[src/rtl/forward_pass_engine.sv]
// Sequential 10-5-3 forward pass: one MAC per cycle, hard-sigmoid activations registered per neuron.
// Latency: done pulses N_IN*N_HID + N_HID*N_OUT + 3 cycles after start; no backpressure, weight data returns one cycle after each read.
module forward_pass_engine #(
  parameter int N_IN  = 10,
  parameter int N_HID = 5,
  parameter int N_OUT = 3
) (
  input  logic                    i_clk,
  input  logic                    i_rst_n,
  input  logic                    i_start,
  input  logic [N_IN-1:0][9:0]    i_x,
  output logic                    o_w_rd,
  output logic [6:0]              o_w_addr,
  input  logic signed [9:0]       i_w_data,
  output logic                    o_busy,
  output logic                    o_done,
  output logic [N_HID-1:0][9:0]   o_out0_cal,
  output logic [N_OUT-1:0][9:0]   o_out1_cal
);

  localparam logic [6:0] LAST_H_ADDR = 7'(N_IN*N_HID - 1);
  localparam logic [6:0] LAST_ADDR   = 7'(N_IN*N_HID + N_HID*N_OUT - 1);
  localparam logic [3:0] LAST_I_HID  = 4'(N_IN - 1);
  localparam logic [3:0] LAST_I_OUT  = 4'(N_HID - 1);
  localparam logic [2:0] LAST_N_HID  = 3'(N_HID - 1);

  typedef enum logic [2:0] {S_IDLE, S_HIDDEN, S_GAP, S_OUTPUT, S_DRAIN, S_DONE} state_t;

  state_t                  r_state, w_state_nxt;
  logic                    w_rd_nxt, w_accept;
  logic                    r_w_rd, r_rd_d;
  logic [6:0]              r_w_addr;
  logic [N_IN-1:0][9:0]    r_x;
  logic [N_HID-1:0][9:0]   r_out0;
  logic [N_OUT-1:0][9:0]   r_out1;
  logic signed [24:0]      r_acc;
  logic [3:0]              r_mi;
  logic [2:0]              r_mn;
  logic                    r_ml;

  logic [9:0]              w_op;
  logic signed [20:0]      w_prod;
  logic signed [24:0]      w_sum, w_shift, w_y_full;
  logic [9:0]              w_y;
  logic                    w_first, w_last;

  always_ff @(posedge i_clk) begin
    if (!i_rst_n) r_state <= S_IDLE;
    else          r_state <= w_state_nxt;
  end

  always_comb begin
    w_state_nxt = r_state;
    w_rd_nxt    = 1'b0;
    case (r_state)
      S_IDLE:   if (i_start) begin w_state_nxt = S_HIDDEN; w_rd_nxt = 1'b1; end
      S_HIDDEN: begin
        w_rd_nxt = 1'b1;
        if (r_w_addr == LAST_H_ADDR) begin w_state_nxt = S_GAP; w_rd_nxt = 1'b0; end
      end
      S_GAP:    begin w_state_nxt = S_OUTPUT; w_rd_nxt = 1'b1; end
      S_OUTPUT: begin
        w_rd_nxt = 1'b1;
        if (r_w_addr == LAST_ADDR) begin w_state_nxt = S_DRAIN; w_rd_nxt = 1'b0; end
      end
      S_DRAIN:  w_state_nxt = S_DONE;
      S_DONE:   w_state_nxt = S_IDLE;
      default:  w_state_nxt = S_IDLE;
    endcase
  end

  assign w_accept = (r_state == S_IDLE) && i_start;

  // Term counters track the data returning this cycle, one cycle behind the read side.
  assign w_op     = r_ml ? r_out0[r_mi[2:0]] : r_x[r_mi];
  assign w_prod   = $signed({1'b0, w_op}) * i_w_data;
  assign w_first  = (r_mi == 4'd0);
  assign w_last   = r_ml ? (r_mi == LAST_I_OUT) : (r_mi == LAST_I_HID);
  assign w_sum    = (w_first ? 25'sd0 : r_acc) + $signed({{4{w_prod[20]}}, w_prod});
  assign w_shift  = w_sum >>> 9;
  assign w_y_full = w_shift + 25'sd512;
  assign w_y      = (w_y_full < 25'sd0) ? 10'd0 :
                    (w_y_full > 25'sd1023) ? 10'd1023 : w_y_full[9:0];

  always_ff @(posedge i_clk) begin
    if (!i_rst_n) begin
      r_w_rd   <= 1'b0;
      r_w_addr <= '0;
      r_rd_d   <= 1'b0;
      r_x      <= '0;
      r_out0   <= '0;
      r_out1   <= '0;
      r_acc    <= '0;
      r_mi     <= '0;
      r_mn     <= '0;
      r_ml     <= 1'b0;
    end else begin
      r_w_rd <= w_rd_nxt;
      r_rd_d <= r_w_rd;
      if (w_accept) begin
        r_w_addr <= '0;
        r_x      <= i_x;
        r_mi     <= '0;
        r_mn     <= '0;
        r_ml     <= 1'b0;
      end else begin
        if (w_rd_nxt) r_w_addr <= r_w_addr + 7'd1;
        if (r_rd_d) begin
          r_acc <= w_sum;
          if (w_last) begin
            if (!r_ml) r_out0[r_mn]      <= w_y;
            else       r_out1[r_mn[1:0]] <= w_y;
            r_mi <= '0;
            if (!r_ml && r_mn == LAST_N_HID) begin
              r_mn <= '0;
              r_ml <= 1'b1;
            end else begin
              r_mn <= r_mn + 3'd1;
            end
          end else begin
            r_mi <= r_mi + 4'd1;
          end
        end
      end
    end
  end

  assign o_w_rd     = r_w_rd;
  assign o_w_addr   = r_w_addr;
  assign o_busy     = (r_state == S_HIDDEN) || (r_state == S_GAP) ||
                      (r_state == S_OUTPUT) || (r_state == S_DRAIN);
  assign o_done     = (r_state == S_DONE);
  assign o_out0_cal = r_out0;
  assign o_out1_cal = r_out1;

endmodule

[config.mk]
export PLATFORM = ihp-sg13g2
export DESIGN_NAME = forward_pass_engine
export DESIGN_NICKNAME = d
export VERILOG_FILES = /design/src/rtl/forward_pass_engine.sv
export SDC_FILE = /design/constraint.sdc
export NUM_CORES = 1
export LEC_CHECK = 0
export ABC_AREA = 1
export BUFFER_PORTS_ARGS = -buffer_cell sg13g2_buf_4
export CORE_ASPECT_RATIO = 1.5
export CORE_MARGIN = 17
export CORE_UTILIZATION = 35
export CTS_CLUSTER_DIAMETER = 50
export DETAILED_ROUTE_END_ITERATION = 10
export SLEW_MARGIN = 5
export SYNTH_ARGS = -nofsm -noshare
export SYNTH_HDL_FRONTEND = slang
export SYNTH_SLANG_ARGS = --single-unit
export TNS_END_PERCENT = 100
[constraint.sdc]
create_clock -name i_clk -period 12.8 [get_ports i_clk]
set_input_delay 1.28 -clock i_clk [delete_from_list [all_inputs] [get_ports i_clk]]
set_output_delay 1.28 -clock i_clk [all_outputs]
set_load 0.05 [all_outputs]
Word level (Yosys, flattened, before mapping)
Cells that the tools add are included.
W data, S select, Z words.
{ "word_totals": {"regBits": 225, "input_bits": 113, "output_inout_bits": 90, "wordCells": 98} }
{ "classes": {"addsub": 5, "n_mul": 1, "order_cmp": 8, "n_eq_ne": 13, "mux": 25, "bitwise": 3, "n_reduce_logical": 17} }
{ "op_table": {"columns": ["op", "count"], "rows": [
  ["$mux W10", 7],
  ["$bwmux W50", 1],
  ["$bmux W10 S4", 1],
  ["$bmux W10 S3", 1],
  ["$bwmux W30", 1],
  ["$demux W10 S3", 1],
  ["$add A25 B21 Y25", 1],
  ["$mux W25", 1],
  ["$mul A11 B10 Y21", 1],
  ["$demux W10 S2", 1],
  ["$add A16 B11 Y17 const B", 1],
  ["$gt A17 B11 Y1 const B", 1],
  ["$lt A17 B1 Y1 const B", 1],
  ["$pmux W3 S5", 1],
  ["$mux W3", 4],
  ["$eq A3 B3 Y1 const B", 3],
  ["$lt A3 B4 Y1 const B", 2],
  ["$reduce_and A4 Y1", 2],
  ["$add A7 B1 Y7 const B", 1],
  ["$eq A7 B6 Y1 const B", 1],
  ["$eq A7 B7 Y1 const B", 1],
  ["$eq A3 B2 Y1 const B", 2],
  ["$ne A2 B2 Y1 const B", 3],
  ["$reduce_and A3 Y1", 2],
  ["other kinds (20)", 31]
]} }

Depth between registers and ports, before layout
Gate-level depths: netlist (run 1).
{ "depth": {"depth_word": 10, "ltp_mapped": 60, "ltp_nobuf": 55} }

Worst setup path after synthesis (run 1)
OpenSTA, ideal clock, no wires.
{ "synth_timing": {"kind": "input -> register", "from": "input i_w_data[9]", "to": "register r_out0 (netlist bit o_out0_cal[0])", "setup_time_ns": 0.125, "arrival_time_ns": 4.526, "required_ns": 12.675, "slack_ns": 8.148, "cell_stages": 33, "n_path_buf": 4, "path_cell_list": "buf_1 > inv_2 > buf_1 > nor2_2 > xor2_1 > xnor2_1 > xnor2_1 > xor2_1 > xor2_1 > a21o_1 > xor2_1 > xor2_1 > xor2_1 > xnor2_1 > nand2b_1 > nand2_1 > nor2_1 > nand3_1 > nand2_2 > nand2_2 > nand2_2 > nand3_1 > nand2_2 > nand3_1 > nand2_2 > xnor2_1 > nand2_2 > nor3_2 > nand2b_2 > buf_16 > nand2_2 > buf_8 > a21oi_2"} }
{ "synth_via": {"elab_chain_len": 7, "elab_cells_between_ends": 8, "cone_classes": "add/sub: 2; mul: 1; order compare: 2; mux: 3"} }
{ "synth_lines": {"columns": ["element", "line_no", "text"], "rows": [
  ["start, declared", "14", "input logic signed [9:0] i_w_data,"],
  ["$mul A11 B10 Y21 *", "76", "assign w_prod = $signed({1'b0, w_op}) * i_w_data;"],
  ["$add A25 B21 Y25 *", "79", "assign w_sum = (w_first ? 25'sd0 : r_acc) + $signed({{4{w_prod[20]}}, w_prod});"],
  ["$add A16 B11 Y17 *", "81", "assign w_y_full = w_shift + 25'sd512;"],
  ["$gt A17 B11 Y1", "83", "(w_y_full > 25'sd1023) ? 10'd1023 : w_y_full[9:0];"],
  ["$mux W10", "83", null],
  ["$mux W10 *", "82", "assign w_y = (w_y_full < 25'sd0) ? 10'd0 :"],
  ["$bwmux W50 *", "111", "if (!r_ml) r_out0[r_mn] <= w_y;"],
  ["end signal, assigned by index", "111", null],
  ["end, declared", "34", "logic [N_HID-1:0][9:0] r_out0;"]
]} }
Mark *: on every way between the ends. The rest lies on a longest branch, timed or not.
A chain may end at the register's enable or synchronous reset.

Final worst setup path (run 1)
{ "layout_timing": {"from": "register r_mi[0]", "to": "register r_out0 (netlist bit o_out0_cal[32])"} }
{ "layout_via": {"elab_chain_len": 10, "elab_cells_between_ends": 19, "cone_classes": "add/sub: 2; mul: 1; order compare: 2; eq/ne: 2; mux: 10; reduce/logical: 2"} }
{ "layout_lines": {"columns": ["element", "line_no", "text"], "rows": [
  ["start, declared", "37", "logic [3:0] r_mi;"],
  ["start signal, assigned", "121", "r_mi <= r_mi + 4'd1;"],
  ["$bmux W10 S4 / $bmux W10 S3 (equally long branches)", "75", "assign w_op = r_ml ? r_out0[r_mi[2:0]] : r_x[r_mi];"],
  ["$mux W10 (implied by the code)", "75", null],
  ["$mux W10", "75", null],
  ["$mul A11 B10 Y21", "76", null],
  ["$add A25 B21 Y25", "79", null],
  ["$add A16 B11 Y17", "81", null],
  ["$gt A17 B11 Y1", "83", null],
  ["$mux W10", "83", null],
  ["$mux W10", "82", null],
  ["$bwmux W50", "111", null]
]} }
Several ways; a longest one is shown, not always the timed one. The select of a mux whose other input is x is not followed.

==> results.cfg, run 1 <==
[place]
place.gp.congestion = 0.533
io_buffers = 202
dp_hpwl_um = 61800

[setup_path]
critPathKind = register to register
cp.required_ns = 12.93
r2r-start = r_mi[0]
r2r-end = o_out0_cal[32]
worst_path_max_delay_cell = nand2_2
cp-endpoint = o_out0_cal[32]
critical_path_arrival_ns = 5.69
crit_top_cell = nand2_2
reg2reg_setup_slack_ns = 7.24
worstPathMaxFanout = 8
startpoint = r_mi[0]
critPathMaxStageDelay_ns = 0.29
reg2reg_depth = 40
start_kind = register
end_kind = register

[sta]
fin_crit_ns = 5.56
setup_violations = 0
fmax_ghz = 0.180
tightest_slew_ns = 0.584
finalClockSkew_ns = 0.00730
hold_violations = 0
relSlewSlack_pct = 76.7
finalCritPeriodShare_pct = 43.4
drv_fanout = 0
rsz0062_at_grt = no
tns_ns = 0
drv_slew = 0

[cts]
cts_buffer_depth = 3
hold_buffers = 0
cts_tree = built
post_cts_resized = 0
h-tree-depth = 3
cts_setup_buffers = 0
numCtsBuffers = 40
cts.sinks = 225
root_buffer = buf_16
clock_latency_ns = 0.26
clk_pin_slew_worst_paths_ns = 0.02

[global_routing]
grt_pass1_wl_um = 109000
track_usage_pct = 8.73
grt_pass1_vias = 15222
overflow = 0
antenna_found_initial = 0
grt_start_max_net_pins = 9

[routing]
route.vias.total = 15515
wl_per_cell_um = 26.9
drt_iter0_drc = 1050
drc_errors = 0
wl_um = 73000
ant_nets = 0
viasPerCell = 5.72
firstDrtPassIters = 5

[worst_hold_path]
holdCritPathClass = register to register

[floorplan]
die_w_um = 275
core_um2 = 86400
std_cell_rows = 95
die_area_um2 = 109000
taps = 0
num_io_pins = 203
fp.dieH_um = 395
initial_core_util_pct = 35.3

[synthesis]
syn_inst = 2241
ys_types = 40
synth-main-ff-cell = dfrbpq_1
netlist_area_um2 = 30500
syn_avg_cell_area_um2 = 13.6
ys_warn_count = 1
ys_seq_area_share_pct = 36.2
synth_seq_cells = 225

[finish]
drive_gt1_share_pct = 18.3
fin_util_pct = 41.5
diodes = 0
fillers = 5504
fin_nets = 2818
final_common_cell = nand2_1
final_cell_mix = 299 x nand2_1, 247 x o21ai_1, 235 x inv_1
area.growth.synth_to_final_pct = 17.4

[power]
total_power_mw = 2.34
cellLeakagePower_nw = 3340
vdd_ir_drop_max_v = 0.00213
power_density_nw_per_um2 = 65.3

[outcome]
status = complete, no violations

[run]
maxCapViolations = 0
[worst min path at each step]
stage | start | to | cells past startpoint
floorplan | r_x[61] | r_x[61] | 2
global placement | r_x[61] | r_x[61] | 2
detailed placement | r_x[80] | r_x[80] | 2
CTS | r_x[77] | r_x[77] | 2
global route | r_x[99] | r_x[99] | 2
finish | r_x[80] | r_x[80] | 2
[through the flow]
stage | hold slack [ns] | instance area, µm² | instances | worst slack [ns]
after detailed placement | 0.280 | 33800 | 2663 | 7.26
final | 0.284 | 35800 | 2714 | 7.24
after global placement | 0.277 | 33800 | 2663 | 7.34
after CTS | 0.289 | 35800 | 2714 | 7.26
after global routing | 0.306 | 35800 | 2714 | 6.68
after floorplan | 0.264 | 32100 | 2465 | 8.15
[per-layer routing]
| metal | track usage (%) | wire length (µm) | part of all wire, % | vias up |
|---|---|---|---|---|
| Metal5 | 0 | 4 | 0.0055 | - |
| Metal4 | 0.564 | 3880 | 5.3 | 2 |
| Metal3 | 12.5 | 29300 | 40 | 421 |
| Metal2 | 23.2 | 39800 | 55 | 6941 |
| Metal1 | - | - | - | 8151 |
[Yosys cell counts (4+ instances only)]
cell	n	share of area [%]
buf_2	7	0.21
nor3_1	24	0.71
o21ai_1	247	7.4
dlygate4sd2_1	19	0.90
nand2b_1	27	0.80
a22oi_1	21	0.75
xnor2_1	106	5.0
buf_1	58	1.4
buf_4	9	0.43
buf_8	36	2.8
nand2_2	100	3.6
and2_1	19	0.57
nor2_1	142	3.4
nor3_2	4	0.21
nand2b_2	5	0.24
inv_1	231	4.1
inv_4	7	0.25
a21oi_1	209	6.2
nor2b_1	44	1.3
nor2_2	30	1.1
or2_1	7	0.21
nor4_1	4	0.14
nand2_1	299	7.1
buf_16	11	1.6
dfrbpq_1	225	36
a21oi_2	78	3.7
nor2b_2	6	0.25
a21o_1	17	0.71
nand3_1	156	4.6
xor2_1	65	3.1
inv_2	11	0.26
[power by group]
part	internal (mW)	total, mW	switching, mW
Sequential	1.01	1.02	0.0139
Combinational	0.223	0.584	0.361
Clock	0.496	0.732	0.233
[sequential cells by signal, summed over array words and instances (netlist names)]
register,count
r_ml,1
r_acc,25
o_out1_cal,30
o_out0_cal,50
r_x,100
r_rd_d,1
r_state,3
r_mn,3
o_w_rd,1
o_w_addr,7
r_mi,4
[worst max-delay path: cells and delay by family (launching register included)]
family	cells	cell delay, ns
AND/OR/NAND/NOR	23	2.43
XOR/XNOR	10	1.53
buffers and inverters	5	1.02
flip-flops	1	0.24
AO/OA/AOI/OAI	2	0.22
[cell type report]
type	count	area, µm²	share of cell area, %
sequential	225	11000	30.8
inverter	250	1430	4.00
clock inverter	6	36.3	0.101
timing repair buffer	338	3920	10.9
tie	225	1630	4.56
multi-input combinational	1625	15800	44.1
clock buffer	45	1980	5.52
[cell families (layout without fill, tap and decap cells)]
family	count (synthesis)	after routing	share of synthesized area, %
XOR/XNOR	171	171	8.14
flip-flops	225	225	36.2
AO/OA/AOI/OAI	575	575	18.9
buffers and inverters	390	639	12.0
other	1	225	0.0238
AND/OR/NAND/NOR	879	879	24.8
No activity file was read; power rests on OpenSTA's default activity.
==> run 2: changes to the inputs <==
clock period = 5.2 ns   (was 12.8 ns; I/O delays follow)
==> results.cfg, run 2 (synthesized netlist as in run 1, its figures left out) <==
[finish]
seqCellArea_um2 = 11000
final_cell_mix = 292 x nand2_1, 247 x o21ai_1, 232 x inv_1
fin_nets = 2889
diodes = 0
drive_gt1_share_pct = 19.7
final_common_cell = nand2_1
multi_input_area_um2 = 15800
largest_reg_flops = 100
top_register = r_x
fin_util_pct = 42.5
area.growth.synth_to_final_pct = 20.3
fillers = 5425

[setup_path]
cp.required_ns = 5.32
end_kind = register
start_kind = register
critical_path_arrival_ns = 4.89
worstPathMaxFanout = 8
critPathMaxStageDelay_ns = 0.23
reg2reg_depth = 43
crit_top_cell = nand2_2
worst_path_max_delay_cell = dfrbpq_2
critPathKind = register to register

[sta]
finalCritPeriodShare_pct = 91.8
tns_ns = 0
finalClockSkew_ns = 0.00788
drv_slew = 0
setup_violations = 0
relSlewSlack_pct = 73.0
tightest_slew_ns = 0.678
hold_violations = 0
fmax_ghz = 0.210
drv_fanout = 0
fin_crit_ns = 4.77

[routing]
drt_iter0_drc = 1131
drc_errors = 0
firstDrtPassIters = 5
wl_metal2_um = 40900
route.vias.total = 16064
wl_metal3_um = 30000
wl_metal4_um = 3460
wl_per_cell_um = 26.7
wl_um = 74300
ant_nets = 0
viasPerCell = 5.77

[cts]
clk_pin_slew_worst_paths_ns = 0.03
root_buffer = buf_16
clock_latency_ns = 0.26
cts.sinks = 225
numCtsBuffers = 40
h-tree-depth = 3
cts_buffer_depth = 3
cts_tree = built

[power]
vdd_ir_drop_max_v = 0.0155
combPwrFrac_pct = 26.0
internal-power_mw = 4.30
power_density_nw_per_um2 = 159
p_switching_mw = 1.52
power_frac_clock_pct = 30.8
cellLeakagePower_nw = 3310
swShare_pct = 26.1
seqPwrFrac_pct = 43.2

[worst_hold_path]
holdCritPathClass = register to register
min_path_cells = 2

[floorplan]
die_area_um2 = 109000
initial_core_util_pct = 35.3
std_cell_rows = 95
fp.dieH_um = 395
core_um2 = 86400
num_io_pins = 203
taps = 0
die_w_um = 275

[global_routing]
antenna_found_initial = 0
metal4_usage_pct = 0.176
top_usage_layer = Metal2
grt_start_max_net_pins = 9
grt_pass1_vias = 15295
grt_use_metal2_pct = 23.7
metal3_usage_pct = 12.7
overflow = 0
grt_pass1_wl_um = 110000
track_usage_pct = 8.82

[place]
io_buffers = 202
dp_hpwl_um = 62200
place.gp.congestion = 0.531

[run]
maxCapViolations = 0

[outcome]
status = complete, no violations
run 2: power by group through the flow:
stage	Sequential (mW)	Clock, mW	Combinational [mW]
after floorplan	2.53	0	1.16
after global placement	2.53	0	1.41
after detailed placement	2.54	0	1.44
after CTS	2.52	1.81	1.45
after global routing	2.53	1.87	1.68
final	2.52	1.80	1.52
run 2: critical path, delay by kind of cell, from the launching register on:
family          cells  cell delay, ns
simple gates       27            2.15
xor+xnor           10            1.54
buf+inv             5            0.61
flops               1            0.23
compound gates      1            0.08
run 2: final cells by class:
class / instances / area share [%]
multi-input combinational: 1625 / 43.2
sequential: 225 / 30.1
timing repair buffer: 409 / 12.9
clock buffer: 45 / 5.39
tie: 225 / 4.45
inverter: 250 / 3.90
clock inverter: 4 / 0.0841
run 2: path summary, 6_finish.rpt:
check                                      end    start  slack, ns
worst max-delay path            o_out0_cal[22]  r_mi[0]       0.43
worst max register to register  o_out0_cal[22]  r_mi[0]       0.43
worst min-delay path                   r_x[88]  r_x[88]       0.29
worst min register to register         r_x[88]  r_x[88]       0.29
run 2: per-layer routing:
metal	up-vias	share of wire, %
Metal2	7244	55
Metal5	-	0.0013
Metal1	8286	-
Metal3	532	40
Metal4	2	4.7
run 2: what timing repair did:
action                                  4_1_cts  5_1_grt
resized for setup                             0       28
hold buffers                                  0        0
endpoints found under the setup margin        0       80
setup buffers                                 0       65
run 2: stage by stage:
step / instance area (µm²) / hold WS, ns / setup WS, ns / cells / total power [mW]
after global placement: 33900 / 0.280 / 0.186 / 2669 / 3.95
after detailed placement: 33900 / 0.282 / 0.0653 / 2669 / 3.97
final: 36700 / 0.287 / 0.429 / 2783 / 5.83
after CTS: 35900 / 0.291 / 0.0478 / 2718 / 5.77
after global routing: 36700 / 0.297 / -0.0560 / 2783 / 6.08
after floorplan: 32100 / 0.264 / 1.18 / 2465 / 3.69
==> run 3: changes to the inputs <==
--- a/config.mk
+++ b/config.mk
@@ -10,7 +10,8 @@
 export CORE_ASPECT_RATIO = 1.5
 export CORE_MARGIN = 17
-export CORE_UTILIZATION = 35
+export CORE_UTILIZATION = 61
 export CTS_CLUSTER_DIAMETER = 50
 export DETAILED_ROUTE_END_ITERATION = 10
+export PLACE_DENSITY = 0.84
 export SLEW_MARGIN = 5
 export SYNTH_ARGS = -nofsm -noshare
==> constraint.sdc (replaced) <==
create_clock -name i_clk -period 5.2 [get_ports i_clk]
set_input_delay 0.26 -clock i_clk [delete_from_list [all_inputs] [get_ports i_clk]]
set_output_delay 0.26 -clock i_clk [all_outputs]
set_load 0.05 [all_outputs]
==> results.cfg, run 3 (synthesized netlist as in run 1, its figures left out) <==
[outcome]
status = complete, no violations

[global_routing]
overflow = 0
track_usage_pct = 13.8
grt_pass1_wl_um = 107000
grt_start_max_net_pins = 9
grt_pass1_vias = 15272
antenna_found_initial = 0

[setup_path]
critPathKind = register to register
reg2reg_setup_slack_ns = 0.21
critPathMaxStageDelay_ns = 0.24
worst_path_max_delay_cell = o21ai_1
end_kind = register
startpoint = r_mi[0]
cp.required_ns = 5.36
r2r-start = r_mi[0]
cp-endpoint = o_out1_cal[15]
worstPathMaxFanout = 8
critical_path_arrival_ns = 5.15
r2r-end = o_out1_cal[15]
start_kind = register
crit_top_cell = nand2_2
reg2reg_depth = 42

[floorplan]
fp.dieH_um = 308
die_w_um = 217
die_area_um2 = 66700
std_cell_rows = 71
num_io_pins = 203
core_um2 = 48800
initial_core_util_pct = 62.4
taps = 0

[sta]
fmax_ghz = 0.200
timing.hold.ws_ns = 0.167
finalCritPeriodShare_pct = 96.0
fin_crit_ns = 4.99
tns_ns = 0
relSlewSlack_pct = 78.2
hold_violations = 0
drv_slew = 0
tightest_slew_ns = 0.546
drv_fanout = 0
finalClockSkew_ns = 0.0105
setup_violations = 0

[finish]
diodes = 0
final_cell_mix = 297 x nand2_1, 247 x o21ai_1, 231 x inv_1
fin_cells = 2760
area.growth.synth_to_final_pct = 18.8
top_register = r_x
largest_reg_flops = 100
drive_gt1_share_pct = 19.5
final_common_cell = nand2_1
fin_util_pct = 74.2
fillers = 2230
fin_nets = 2868

[cts]
clock_latency_ns = 0.30
cts.sinks = 225
cts_tree = built
hold_buffers = 0
h-tree-depth = 3
root_buffer = buf_8
clk_pin_slew_worst_paths_ns = 0.03
numCtsBuffers = 39
cts_buffer_depth = 3

[routing]
route.vias.total = 16588
viasPerCell = 6.01
ant_nets = 0
wl_per_cell_um = 25.9
wl_um = 71500
drt_iter0_drc = 1387
firstDrtPassIters = 5
drc_errors = 0

[run]
maxCapViolations = 0

[place]
dp_hpwl_um = 58000
place.gp.congestion = 0.541
dpl.cell_count = 2667
io_buffers = 202

[worst_hold_path]
min_path_cells = 3
hp-start = i_x[83]
holdCritPathClass = input port to register

[power]
cellLeakagePower_nw = 1040
vdd_ir_drop_max_v = 0.00325
power_density_nw_per_um2 = 155
total_power_mw = 5.62
==> run 3: cell types whose count changed in the layout (fill, tap and decap cells not counted) <==
cell	before	now
nor2_2	31	33
inv_2	13	14
buf_8	16	22
nand2_2	107	102
buf_16	42	33
buf_4	211	207
inv_1	232	231
nor2_1	141	139
inv_4	8	7
buf_1	167	152
nand2_1	292	297
==> run 3: final cells by class <==
class                   instances  area (µm²)  area share, %
multi-input cells            1625       15800           43.7
flip-flops and latches        225       11000           30.5
repair buffers                389        4550           12.6
clock buffers                  43        1730           4.79
tie cells                     225        1630           4.51
inverters                     250        1430           3.95
clock inverters                 3        21.8         0.0601
==> run 3: worst min-delay path by stage <==
| stage | to | slack [ns] |
|---|---|---|
| after global placement | r_rd_d | 0.28 |
| after detailed placement | r_rd_d | 0.27 |
| after CTS | r_x[82] | 0.14 |
| final | r_x[83] | 0.17 |
| after floorplan | r_x[61] | 0.26 |
| after global routing | r_x[80] | 0.14 |
==> run 3: where the power goes <==
| group | switching (mW) | internal (mW) |
|---|---|---|
| clock | 0.534 | 1.06 |
| sequential | 0.0397 | 2.48 |
| combinational | 0.912 | 0.588 |
==> run 3: metrics by stage <==
step	area [µm²]	setup slack, ns
4_1_cts	35600	0.0306
3_5_place_dp	33800	0.110
3_3_place_gp	33800	0.368
6_report	36200	0.210
2_1_floorplan	32100	1.18
5_1_grt	36200	-0.137
==> run 3: timing repair <==
action	4_1_cts	5_1_grt
resized for setup	0	23
setup buffers	0	47
setup endpoints to repair	0	80
endpoints found under the hold margin	0	0
==> run 3: layer usage <==
metal | vias up | wire, µm | GRT usage [%]
Metal2 | 7433 | 37700 | 37.9
Metal5 | - | 32 | 0
Metal4 | 6 | 7850 | 2.53
Metal3 | 906 | 25900 | 17.4
Metal1 | 8243 | - | -
==> run 3: critical path: cells and delay by family, from the launching register on <==
family          cells  cell delay [ns]
buf+inv             7             0.78
flops               1             0.23
compound gates      3             0.38
simple gates       23             2.01
xor+xnor            9             1.42
